**config.mk**
```make
export PLATFORM = asap7
export DESIGN_NAME = fifo_read_stream
export DESIGN_NICKNAME = d
export VERILOG_FILES = /design/src/rtl/fifo_stream_pkg.sv /design/src/rtl/stream_skid_buffer.sv /design/src/rtl/fifo_read_stream.sv
export SDC_FILE = /design/constraint.sdc
export NUM_CORES = 1
export LEC_CHECK = 0
export BUFFER_PORTS_ARGS = -buffer_cell BUFx2_ASAP7_75t_R
export CORE_ASPECT_RATIO = 0.5
export CORE_UTILIZATION = 55
export CORNER = TC
export CTS_CLUSTER_DIAMETER = 50
export CTS_CLUSTER_SIZE = 14
export DETAILED_ROUTE_END_ITERATION = 7
export MAX_ROUTING_LAYER = M5
export PLACE_DENSITY = 0.88
export SLEW_MARGIN = 25
export SYNTH_ARGS = -nofsm -noshare
export SYNTH_HDL_FRONTEND = slang
export SYNTH_SLANG_ARGS = --single-unit
```
**constraint.sdc**
```tcl
# times in ps, capacitances in fF
create_clock -name read_clk -period 340 [get_ports read_clk]
set_input_delay 34 -clock read_clk [delete_from_list [all_inputs] [get_ports read_clk]]
set_output_delay 34 -clock read_clk [all_outputs]
set_load 1 [all_outputs]
```
**src/rtl/fifo_stream_pkg.sv**
```systemverilog
// Shared defaults and occupancy encoding for the FIFO read-side stream adapter.
package fifo_stream_pkg;
    localparam int DEFAULT_DATA_WIDTH  = 8;
    localparam int DEFAULT_COUNT_WIDTH = 16;

    typedef enum logic [1:0] {
        OCC_EMPTY = 2'd0,
        OCC_ONE   = 2'd1,
        OCC_TWO   = 2'd2
    } occ_state_t;
endpackage

```
**src/rtl/stream_skid_buffer.sv**
```systemverilog
// Two-entry register buffer: head is always the oldest word, tail holds the second.
module stream_skid_buffer
    import fifo_stream_pkg::*;
#(
    parameter int DATA_WIDTH = DEFAULT_DATA_WIDTH
) (
    input  logic                  clk,
    input  logic                  rst,
    input  logic                  push,
    input  logic [DATA_WIDTH-1:0] push_data,
    input  logic                  pop,
    output logic                  valid,
    output logic [DATA_WIDTH-1:0] head_data,
    output logic [1:0]            occupancy
);
    occ_state_t            state;
    logic [DATA_WIDTH-1:0] head_q;
    logic [DATA_WIDTH-1:0] tail_q;

    always_ff @(posedge clk or posedge rst) begin
        if (rst) begin
            state  <= OCC_EMPTY;
            head_q <= '0;
            tail_q <= '0;
        end else begin
            case (state)
                OCC_EMPTY: begin
                    if (push) begin
                        head_q <= push_data;
                        state  <= OCC_ONE;
                    end
                end
                OCC_ONE: begin
                    case ({push, pop})
                        2'b11: head_q <= push_data;
                        2'b10: begin
                            tail_q <= push_data;
                            state  <= OCC_TWO;
                        end
                        2'b01: state <= OCC_EMPTY;
                        default: ;
                    endcase
                end
                OCC_TWO: begin
                    if (pop) begin
                        head_q <= tail_q;
                        if (push) tail_q <= push_data;
                        else      state  <= OCC_ONE;
                    end
                end
                default: state <= OCC_EMPTY;
            endcase
        end
    end

    // A push into a full buffer without a simultaneous pop would lose a word.
    assert property (@(posedge clk) disable iff (rst) !(push && !pop && state == OCC_TWO))
        else $error("stream_skid_buffer overflow");

    assign valid     = (state != OCC_EMPTY);
    assign head_data = head_q;
    assign occupancy = state;
endmodule

```
**src/rtl/fifo_read_stream.sv**
```systemverilog
// Turns the FIFO registered-read port into a first-word-fall-through valid/ready stream.
module fifo_read_stream
    import fifo_stream_pkg::*;
#(
    parameter int DATA_WIDTH  = DEFAULT_DATA_WIDTH,
    parameter int COUNT_WIDTH = DEFAULT_COUNT_WIDTH
) (
    input  logic                   read_clk,
    input  logic                   read_rst,
    input  logic                   fifo_empty,
    input  logic [DATA_WIDTH-1:0]  fifo_read_data,
    output logic                   fifo_read_enable,
    output logic                   out_valid,
    output logic [DATA_WIDTH-1:0]  out_data,
    input  logic                   out_ready,
    output logic [1:0]             occupancy,
    output logic [COUNT_WIDTH-1:0] word_count
);
    logic       inflight;
    logic       pop;
    logic [2:0] committed;
    logic [2:0] limit;

    assign pop = out_valid & out_ready;

    // occupancy + inflight - pop < 2, rearranged to avoid an unsigned subtraction.
    assign committed        = {1'b0, occupancy} + {2'b00, inflight};
    assign limit            = 3'd2 + {2'b00, pop};
    assign fifo_read_enable = !read_rst && !fifo_empty && (committed < limit);

    always_ff @(posedge read_clk or posedge read_rst) begin
        if (read_rst) begin
            inflight   <= 1'b0;
            word_count <= '0;
        end else begin
            inflight <= fifo_read_enable;
            if (pop) word_count <= word_count + 1'b1;
        end
    end

    stream_skid_buffer #(
        .DATA_WIDTH (DATA_WIDTH)
    ) u_buffer (
        .clk       (read_clk),
        .rst       (read_rst),
        .push      (inflight),
        .push_data (fifo_read_data),
        .pop       (pop),
        .valid     (out_valid),
        .head_data (out_data),
        .occupancy (occupancy)
    );
endmodule

```
==> results.md, run 1 <==
* Peak supply drop at 5.12 mV
* Clock share of power at 17.3%
* Mapped Area at 25.7 µm²
* Vias per cell at 6.18
* Number of remaining DRC errors at 0
* Clock root buffer: BUFx2
* Clock buffer depth at 2
* Register bit total from synthesis at 35
* Minimum clock period at 325 ps
* H-tree depth at 2
* Finished Layout Cells at 299
* Top post-synthesis cells by area: DFFASRHQNx1, AO21x1, XNOR2x2
* Top FF cell, synth: DFFASRHQNx1
* I/O Pins at 40
* Die width at 11.7 µm
* CP Class: register to output port
* # diodes at 0
* Final Cell Area at 32.5 µm²
* Die area at 79.8 µm²
* Die H at 6.84 µm
* Final Max Slew Viols at 0
* Initial drt markers at 60
* Static leakage at 21.4 nW
* Run status: completed
* Clock Skews at 4.03 ps
* Number of global-route vias before repair at 1721
* Drt pass-1 iters at 2
* Worst slew pin tran at 156 ps
* Setup TNS at 0 ps
* Placed cells at 281
* Commonest non-fill, non-tap cell in the layout: BUFx2
* FFs w/ async S/R, synth at 100%
* RSZ-0062 raised after global routing: false
* Final antenna-violating net count at 0
* Sequential area share after synthesis at 51.5%
* Headroom to the max-slew limit at 51.4%
* Worst-Skew Late Latency at 51 ps
* Worst Hold Class: input port to register
* Hold Fails Final Rpt at 0
* CTS Buf Count at 5
* Tcrit/Tclk final at 95.5%
* CTS tree: built
* CP Data Arrival Time at 291 ps
* Internal power at 0.302 mW
* Routed WL at 444 µm
* Clock transition at path regs at 31 ps
* Core Box Area at 44.1 µm²
* Power per Cell Area at 13800 nW/µm²
* Buffers on Ports at 39
* DP Wirelength at 338 µm
* Library cells used by synthesis at 24
* Sequential share of power at 46.5%
* Largest area contributor in the netlist: DFFASRHQNx1
* Gpl congestion at 0.549
* Clock Sinks at 35
* Via Count at 1847
* Worst setup SP type: register
* Fill count at 235
* Max Cap Viol at 0
* Post-Syn Instances at 176
* Pin count of the biggest net entering global routing at 20
* Total track usage at 9.49%
* Fmax at 3080 MHz
* Crit path required time at 306 ps
* Rows at 17
* Final setup viols at 0
* Final Net Count at 276
* Most frequent cells in the layout: BUFx2, DFFASRHQNx1, TIEHIx1
* Avg Inst Size Synth at 0.146 µm²
* Part of the power in combinational logic at 36.2%
* Synth Warn # at 1
* Synth top area share at 51.5%
* Routed len/inst at 1.48 µm
* Share of layout cells above drive strength 1 at 38.1%
* Largest fanout on the critical path at 13
* Starting Density at 58.4%
* Area grow syn2layout at 26.0%
* Switching Fraction at 32.4%
* CP Capture Type: output port
* First-pass GRT wire length at 738 µm
* P_sw at 0.145 mW
* Remaining Overflow, GRT at 0
* Area after DPL at 30.9 µm²
power by group through the flow:
stage / Sequential [mW] / Combinational (mW) / Clock (mW)
final: 0.208 / 0.162 / 0.0771
after detailed placement: 0.212 / 0.160 / 0
after global placement: 0.210 / 0.159 / 0
after CTS: 0.208 / 0.162 / 0.0774
after global routing: 0.211 / 0.171 / 0.0808
after floorplan: 0.207 / 0.118 / 0
metrics by stage:
stage | setup slack, ps | hold WS (ps) | util (%) | total power, mW
after CTS | 15.4 | 0.332 | 72.2 | 0.447
after global routing | 4.35 | 14.2 | 73.6 | 0.462
after detailed placement | 34.4 | 59.7 | 70.1 | 0.372
final | 15.4 | 16.6 | 73.6 | 0.447
after floorplan | 31.1 | 44.7 | - | 0.325
after global placement | 38.8 | 58.8 | 70.1 | 0.369
layer usage:
| metal | GRT usage [%] | wire length (µm) |
|---|---|---|
| M7 | - | 0 |
| M3 | 14.5 | 204 |
| M5 | 3.13 | 27 |
| M4 | 2.17 | 35 |
| M2 | 15.9 | 177 |
| M6 | - | 0 |
cell usage after synthesis (all sizes together), types with 4 or more instances:
master and n:
BUF 6, NAND2 16, OA211 8, DFFASRHQN 35
OA21 13, AO21 22, AND2 8, XNOR2 11
OR4 4, NOR2 6, INV 31, OR3 8
critical path, stage by stage (launching register included):
cell,delay [ps]
DFFASRHQNx1,81
INVx1,19
BUFx3,32
OA21x2,24
OA21x2,24
OR3x1,29
INVx1,11
BUFx2,20
cells by family after synthesis:
family	Yosys count	share of synthesized area, %
buffers and inverters	37	7.13
other	1	0.170
xor gates and xnor gates	11	6.96
AOI/OAI and AO/OA	46	17.7
DFF	35	51.5
and+or+nand+nor	46	16.5
repair_timing:
action,in CTS,in global routing
hold endpoints to repair,1,8
gates resized for setup,0,0
hold buffers,2,8
setup endpoints to repair,0,0
setup buffers,0,0
path summary, 6_finish.rpt:
check	end	slack, ps	from	cells after the start
max	fifo_read_enable	15	u_buffer.occupancy[1]	7
min	inflight	17	read_rst	4
max reg2reg	word_count[15]	30	word_count[2]	5
min reg2reg	word_count[15]	65	word_count[15]	2
max in group asynchronous	u_buffer.head_data[0]	228	read_rst	3
min in group asynchronous	word_count[2]	17	read_rst	2
flip-flops by register name, indices dropped and copies added (netlist names):
signal,cells
word_count,16
inflight,1
u_buffer.occupancy,2
u_buffer.head_data,8
u_buffer.tail_q,8
cell type report:
cell class / count / area (µm²) / area share [%]
tap: 34 / 0.991 / 3.05
sequential: 35 / 13.3 / 40.9
tie: 35 / 1.53 / 4.72
timing repair buffer: 53 / 3.92 / 12.1
multi-input combinational: 103 / 10.6 / 32.7
clock buffer: 8 / 0.787 / 2.43
inverter: 31 / 1.36 / 4.18
Note: power is estimated with default switching activity, not from simulation.
==> run 2, diff against run 1 <==
--- a/config.mk
+++ b/config.mk
@@ -7,14 +7,16 @@
 export LEC_CHECK = 0
 export BUFFER_PORTS_ARGS = -buffer_cell BUFx2_ASAP7_75t_R
 export CORE_ASPECT_RATIO = 0.5
-export CORE_UTILIZATION = 55
+export CORE_UTILIZATION = 50
 export CORNER = TC
 export CTS_CLUSTER_DIAMETER = 50
 export CTS_CLUSTER_SIZE = 14
 export DETAILED_ROUTE_END_ITERATION = 7
 export MAX_ROUTING_LAYER = M5
-export PLACE_DENSITY = 0.88
+export PLACE_DENSITY = 0.84
 export SLEW_MARGIN = 25
 export SYNTH_ARGS = -nofsm -noshare
 export SYNTH_HDL_FRONTEND = slang
+export SYNTH_HIERARCHICAL = 1
+export SYNTH_MINIMUM_KEEP_SIZE = 0
 export SYNTH_SLANG_ARGS = --single-unit
==> constraint.sdc (replaced) <==
# times in ps, capacitances in fF
create_clock -name read_clk -period 287 [get_ports read_clk]
set_input_delay 28.7 -clock read_clk [delete_from_list [all_inputs] [get_ports read_clk]]
set_output_delay 28.7 -clock read_clk [all_outputs]
set_load 1 [all_outputs]
==> results.md, run 2 <==
* Failing checks: negative setup slack
* First-pass GRT wire length at 828 µm
* Worst Path Buf+Inv at 2
* FFs w/ async S/R, synth at 100%
* Share of layout cells above drive strength 1 at 47.0%
* Vias per cell at 6.15
* Crit path required time at 321 ps
* Die H at 7.17 µm
* Worst setup SP type: register
* Hold Fails Final Rpt at 0
* Clock root buffer: BUFx2
* Final Max Slew Viols at 0
* Via Count at 1948
* Slowest stage delay, CP at 71 ps
* Gpl congestion at 0.589
* Clock transition at path regs at 33 ps
* Clock Skews at 4.64 ps
* Final Net Count at 292
* Rows at 18
* Headroom to the max-slew limit at 51.8%
* Max FFs per register at 16
* Library cells used by synthesis at 27
* Number of global-route vias before repair at 1906
* Max Cap Viol at 0
* Peak supply drop at 8.15 mV
* Starting Density at 53.4%
* Commonest non-fill, non-tap cell in the layout: BUFx2
* Slowest cell on crit path: DFFASRHQNx1
* Finished Core Util at 68.6%
* Final Cell Area at 34.4 µm²
* Register bit total from synthesis at 35
* Total track usage at 9.58%
* Run status: finished with violations
* Critical path, cell by cell: BUFx3 -> NAND2x2 -> NAND2x2 -> BUFx3 -> OR4x2 -> OR5x1 -> XNOR2x1
* H-tree depth at 2
* Setup TNS at -11.5 ps
* CP Capture Type: register
* Minimum clock period at 292 ps
* Post-Syn Instances at 184
* Worst slew pin tran at 154 ps
* DP Wirelength at 360 µm
* Synth Warn # at 33
* Most numerous cell in the Yosys netlist: INVx1
* CP Data Arrival Time at 326 ps
* Power per Cell Area at 19100 nW/µm²
* Most frequent cells in the layout: BUFx2, INVx1, DFFASRHQNx1, TIEHIx1, BUFx3
* Area grow syn2layout at 28.5%
* WHS at 3.24 ps
* Clock buffer depth at 2
* Top post-synthesis cells by area: DFFASRHQNx1, INVx1, XNOR2x2
* Top FF cell, synth: DFFASRHQNx1
* Avg Inst Size Synth at 0.145 µm²
* Final setup viols at 3
* Remaining Overflow, GRT at 0
* Number of remaining DRC errors at 0
* Drt pass-1 iters at 2
* I/O Pins at 40
* Tcrit/Tclk final at 102%
* Final Worst Setup Slack at -5.26 ps
* Routed len/inst at 1.57 µm
* Top cells by count, synth: INVx1, DFFASRHQNx1, AO21x1, OA21x2
* Largest area contributor in the netlist: DFFASRHQNx1
* Clock Sinks at 35
* Pin count of the biggest net entering global routing at 19
* Core Box Area at 50.1 µm²
* Synth top area share at 49.6%
* Die area at 88.6 µm²
* Register Area at 13.3 µm²
* Worst-Skew Late Latency at 53 ps
* Worst Hold Class: input port to register
* # diodes at 0
* Pre-CTS WS at 8.71 ps
* Largest Register: word_count
* Mapped Area at 26.8 µm²
* Buffers on Ports at 39
* RSZ-0062 raised after global routing: true
* Static leakage at 25.8 nW
* Fmax at 3420 MHz
* Area after DPL at 32.2 µm²
* CTS Buf Count at 5
* Multi-input logic area at 11.2 µm²
* Final antenna-violating net count at 0
* Routed WL at 497 µm
* Die width at 12.3 µm
* Delay-heaviest family, CP: simple AND/OR/NAND/NOR gates
* Sequential area share after synthesis at 49.6%
* CP Class: register to register
* Initial drt markers at 64
* CTS tree: built
* Fill count at 270
* Largest fanout on the critical path at 6
run 2: cell types whose count changed after synthesis, moves of 4 or more:
cell     previous run  this run
AO21x2              0         8
BUFx2               5         1
INVx1              31        38
NOR2x1              6         2
NAND2x1            16         6
OR2x2               1        10
AO21x1             22        13
run 2: cells by family after synthesis:
logic type,Yosys count,synth area share (%)
buf+inv,45,8.77
compound gates,47,18.6
flops,35,49.6
simple gates,42,14.8
other cells,2,0.327
xor+xnor,13,7.95
run 2: timing repair:
| action | CTS | global route |
|---|---|---|
| endpoints found under the setup margin | 1 | 14 |
| pin swaps | 4 | 4 |
| hold endpoints to repair | 8 | 0 |
| gates resized for setup | 6 | 1 |
| setup buffers | 5 | 3 |
| hold buffers | 8 | 0 |
run 2: layout make-up:
type                       instances  share of cell area (%)
inverter                          39                    5.08
clock inverter                     1                   0.212
multi-input combinational        102                    32.4
clock buffer                       7                    2.16
sequential                        35                    38.6
timing repair buffer              62                    14.1
tap                               36                    3.05
tie                               35                    4.45
run 2: tightest hold or removal path: stages:
cell	delay (ps)
BUFx2	14
NOR3x1	14
BUFx3	18
run 2: worst paths after layout:
path                                        from                  to  cells after the start  slack, ps
setup / recovery           u_buffer/occupancy[0]      word_count[14]                      7         -5
hold / removal                        fifo_empty            inflight                      3          3
setup reg to reg           u_buffer/occupancy[0]      word_count[14]                      7         -5
hold reg to reg                   word_count[15]      word_count[15]                      2         64
max in group asynchronous               read_rst  u_buffer/tail_q[7]                      2        241
min in group asynchronous               read_rst      word_count[14]                      2          8
run 2: through the flow:
step           cells  power [mW]
2_1_floorplan    217       0.487
3_3_place_gp     293       0.541
3_5_place_dp     293       0.547
4_1_cts          314       0.655
5_1_grt          317       0.680
6_report         317       0.657
run 2: power by group:
part           internal, mW  leakage, nW  switching, mW
clock network        0.0453        0.964         0.0495
logic                 0.180         19.0          0.157
registers             0.202         5.90         0.0235
total                 0.427         25.8          0.230
run 2: per-layer routing:
layer,wire [µm],track usage [%],up-vias
M6,0,-,0
M1,-,-,746
M3,238,14.9,137
M2,175,15.3,1036
M4,56,2.88,29
M5,26,2.92,0
M7,0,-,-
==> run 3, diff against run 2 <==
--- a/config.mk
+++ b/config.mk
@@ -6,15 +6,14 @@
 export NUM_CORES = 1
 export LEC_CHECK = 0
 export BUFFER_PORTS_ARGS = -buffer_cell BUFx2_ASAP7_75t_R
-export CORE_ASPECT_RATIO = 0.5
-export CORE_UTILIZATION = 50
+export CORE_UTILIZATION = 55
 export CORNER = TC
 export CTS_CLUSTER_DIAMETER = 50
 export CTS_CLUSTER_SIZE = 14
 export DETAILED_ROUTE_END_ITERATION = 7
 export MAX_ROUTING_LAYER = M5
-export PLACE_DENSITY = 0.84
-export SLEW_MARGIN = 25
+export PLACE_DENSITY = 0.87
+export SLEW_MARGIN = 0
 export SYNTH_ARGS = -nofsm -noshare
 export SYNTH_HDL_FRONTEND = slang
 export SYNTH_HIERARCHICAL = 1
==> constraint.sdc (replaced) <==
# times in ps, capacitances in fF
create_clock -name read_clk -period 360 [get_ports read_clk]
set_input_delay 36 -clock read_clk [delete_from_list [all_inputs] [get_ports read_clk]]
set_output_delay 36 -clock read_clk [all_outputs]
set_load 1 [all_outputs]
==> results.md, run 3 (same netlist as run 2, synthesis figures left out) <==
* Final antenna-violating net count at 0
* Setup TNS at 0 ps
* RSZ-0062 raised after global routing: false
* Gpl congestion at 0.549
* CP Capture Type: output port
* Finished Core Util at 70.4%
* Vias per cell at 5.96
* Number of remaining DRC errors at 0
* R2r startpoint: u_buffer/occupancy[1]
* Crit path required time at 324 ps
* Peak supply drop at 3.09 mV
* CP Data Arrival Time at 289 ps
* Via Count at 1848
* Routed len/inst at 1.49 µm
* Final Net Count at 272
* Rows at 25
* Tcrit/Tclk final at 90.2%
* Flop2flop setup slack at 36 ps
* Worst-Skew Late Latency at 51 ps
* Hold Fails Final Rpt at 0
* M4 routed WL at 38 µm
* Clock buffer depth at 2
* Commonest non-fill, non-tap cell in the layout: BUFx2
* Headroom to the max-slew limit at 51.1%
* I/O Pins at 40
* Clock root buffer: BUFx2
* Total track usage at 10.1%
* Minimum clock period at 325 ps
* Drt pass-1 iters at 4
* Worst Setup SP: u_buffer/occupancy[1]
* Clock Skews at 5.35 ps
* Static leakage at 22.7 nW
* Largest Register: word_count
* Final setup viols at 0
* H-tree depth at 2
* Cts repair resizes at 0
* Initial drt markers at 26
* Depth of the worst register-to-register path at 7
* Share of layout cells above drive strength 1 at 41.2%
* Die H at 8.98 µm
* Worst setup SP type: register
* Pin count of the biggest net entering global routing at 19
* M2 wire length at 180 µm
* Register Area at 13.3 µm²
* CTS Buf Count at 5
* M3 routed WL at 220 µm
* Final Max Slew Viols at 0
* Run status: completed
* Core Box Area at 46.7 µm²
* Most frequent cells in the layout: BUFx2, INVx1, DFFASRHQNx1, TIEHIx1, AO21x1
* Worst slew pin tran at 157 ps
* Routed WL at 463 µm
* Starting Density at 57.4%
* Critical path capture point: fifo_read_enable
* Power per Cell Area at 15000 nW/µm²
* Die width at 8.98 µm
* Buffers on Ports at 39
* Worst Hold Class: input port to register
* Fill count at 262
* Remaining Overflow, GRT at 0
* Number of global-route vias before repair at 1813
* Multi-input logic area at 11.1 µm²
* CTS tree: built
* DP Wirelength at 345 µm
* FF-to-FF End: u_buffer/tail_q[1]
* CP Class: register to output port
* Fmax at 3080 MHz
* # diodes at 0
* Largest fanout on the critical path at 9
* Max Cap Viol at 0
* Max FFs per register at 16
* Clock Sinks at 35
* Area grow syn2layout at 22.8%
* First-pass GRT wire length at 785 µm
* Clock transition at path regs at 32 ps
* Die area at 80.6 µm²
* WHS at 3.70 ps
run 3: power by group:
part | switching [mW] | internal (mW)
Sequential | 0.0249 | 0.161
Combinational | 0.111 | 0.125
Clock | 0.0368 | 0.0351
Total | 0.173 | 0.321
run 3: worst min path at each step:
stage	start	endpoint	slack, ps	cells after the start
3_5_place_dp	fifo_empty	inflight	55	2
6_report	fifo_read_data[4]	u_buffer/tail_q[4]	4	2
3_3_place_gp	fifo_empty	inflight	54	2
5_1_grt	fifo_read_data[3]	u_buffer/tail_q[3]	0.5	2
4_1_cts	fifo_read_data[5]	u_buffer/tail_q[5]	3	2
2_1_floorplan	read_rst	inflight	37	1
run 3: repair_timing:
action,in CTS,in global routing
endpoints found under the hold margin,1,0
setup buffers,0,0
hold buffers,2,0
run 3: metal layers:
layer	track usage, %	share of wire (%)	vias to the layer above
M3	15.8	48	114
M6	-	0	0
M4	2.15	8.2	26
M2	16.8	39	1002
M1	-	-	706
M5	3.19	5.2	0
M7	-	0	-
run 3: final cells by class:
cell class	count	area share, %
Inverter	39	5.24
Timing Repair Buffer	42	9.36
Sequential cell	35	40.4
Tie cell	35	4.66
Clock buffer	7	2.26
Tap cell	50	4.44
Multi-Input combinational cell	102	33.7
run 3: stage by stage:
step / std cells / setup slack [ps] / area [µm²] / power, mW
final: 310 / 35.2 / 32.9 / 0.494
after global routing: 310 / 25.8 / 32.9 / 0.512
after CTS: 310 / 35.1 / 32.9 / 0.495
after detailed placement: 301 / 44.5 / 32.0 / 0.423
after global placement: 301 / 50.1 / 32.0 / 0.420
after floorplan: 217 / 34.1 / 28.2 / 0.378
run 3: worst max-delay path, stage by stage, from the launching register on:
cell and delay, ps:
DFFASRHQNx1 86, NAND2x1 36, NAND2x2 23, OA21x2 29, OA21x2 25, NOR3x1 16, BUFx2 21
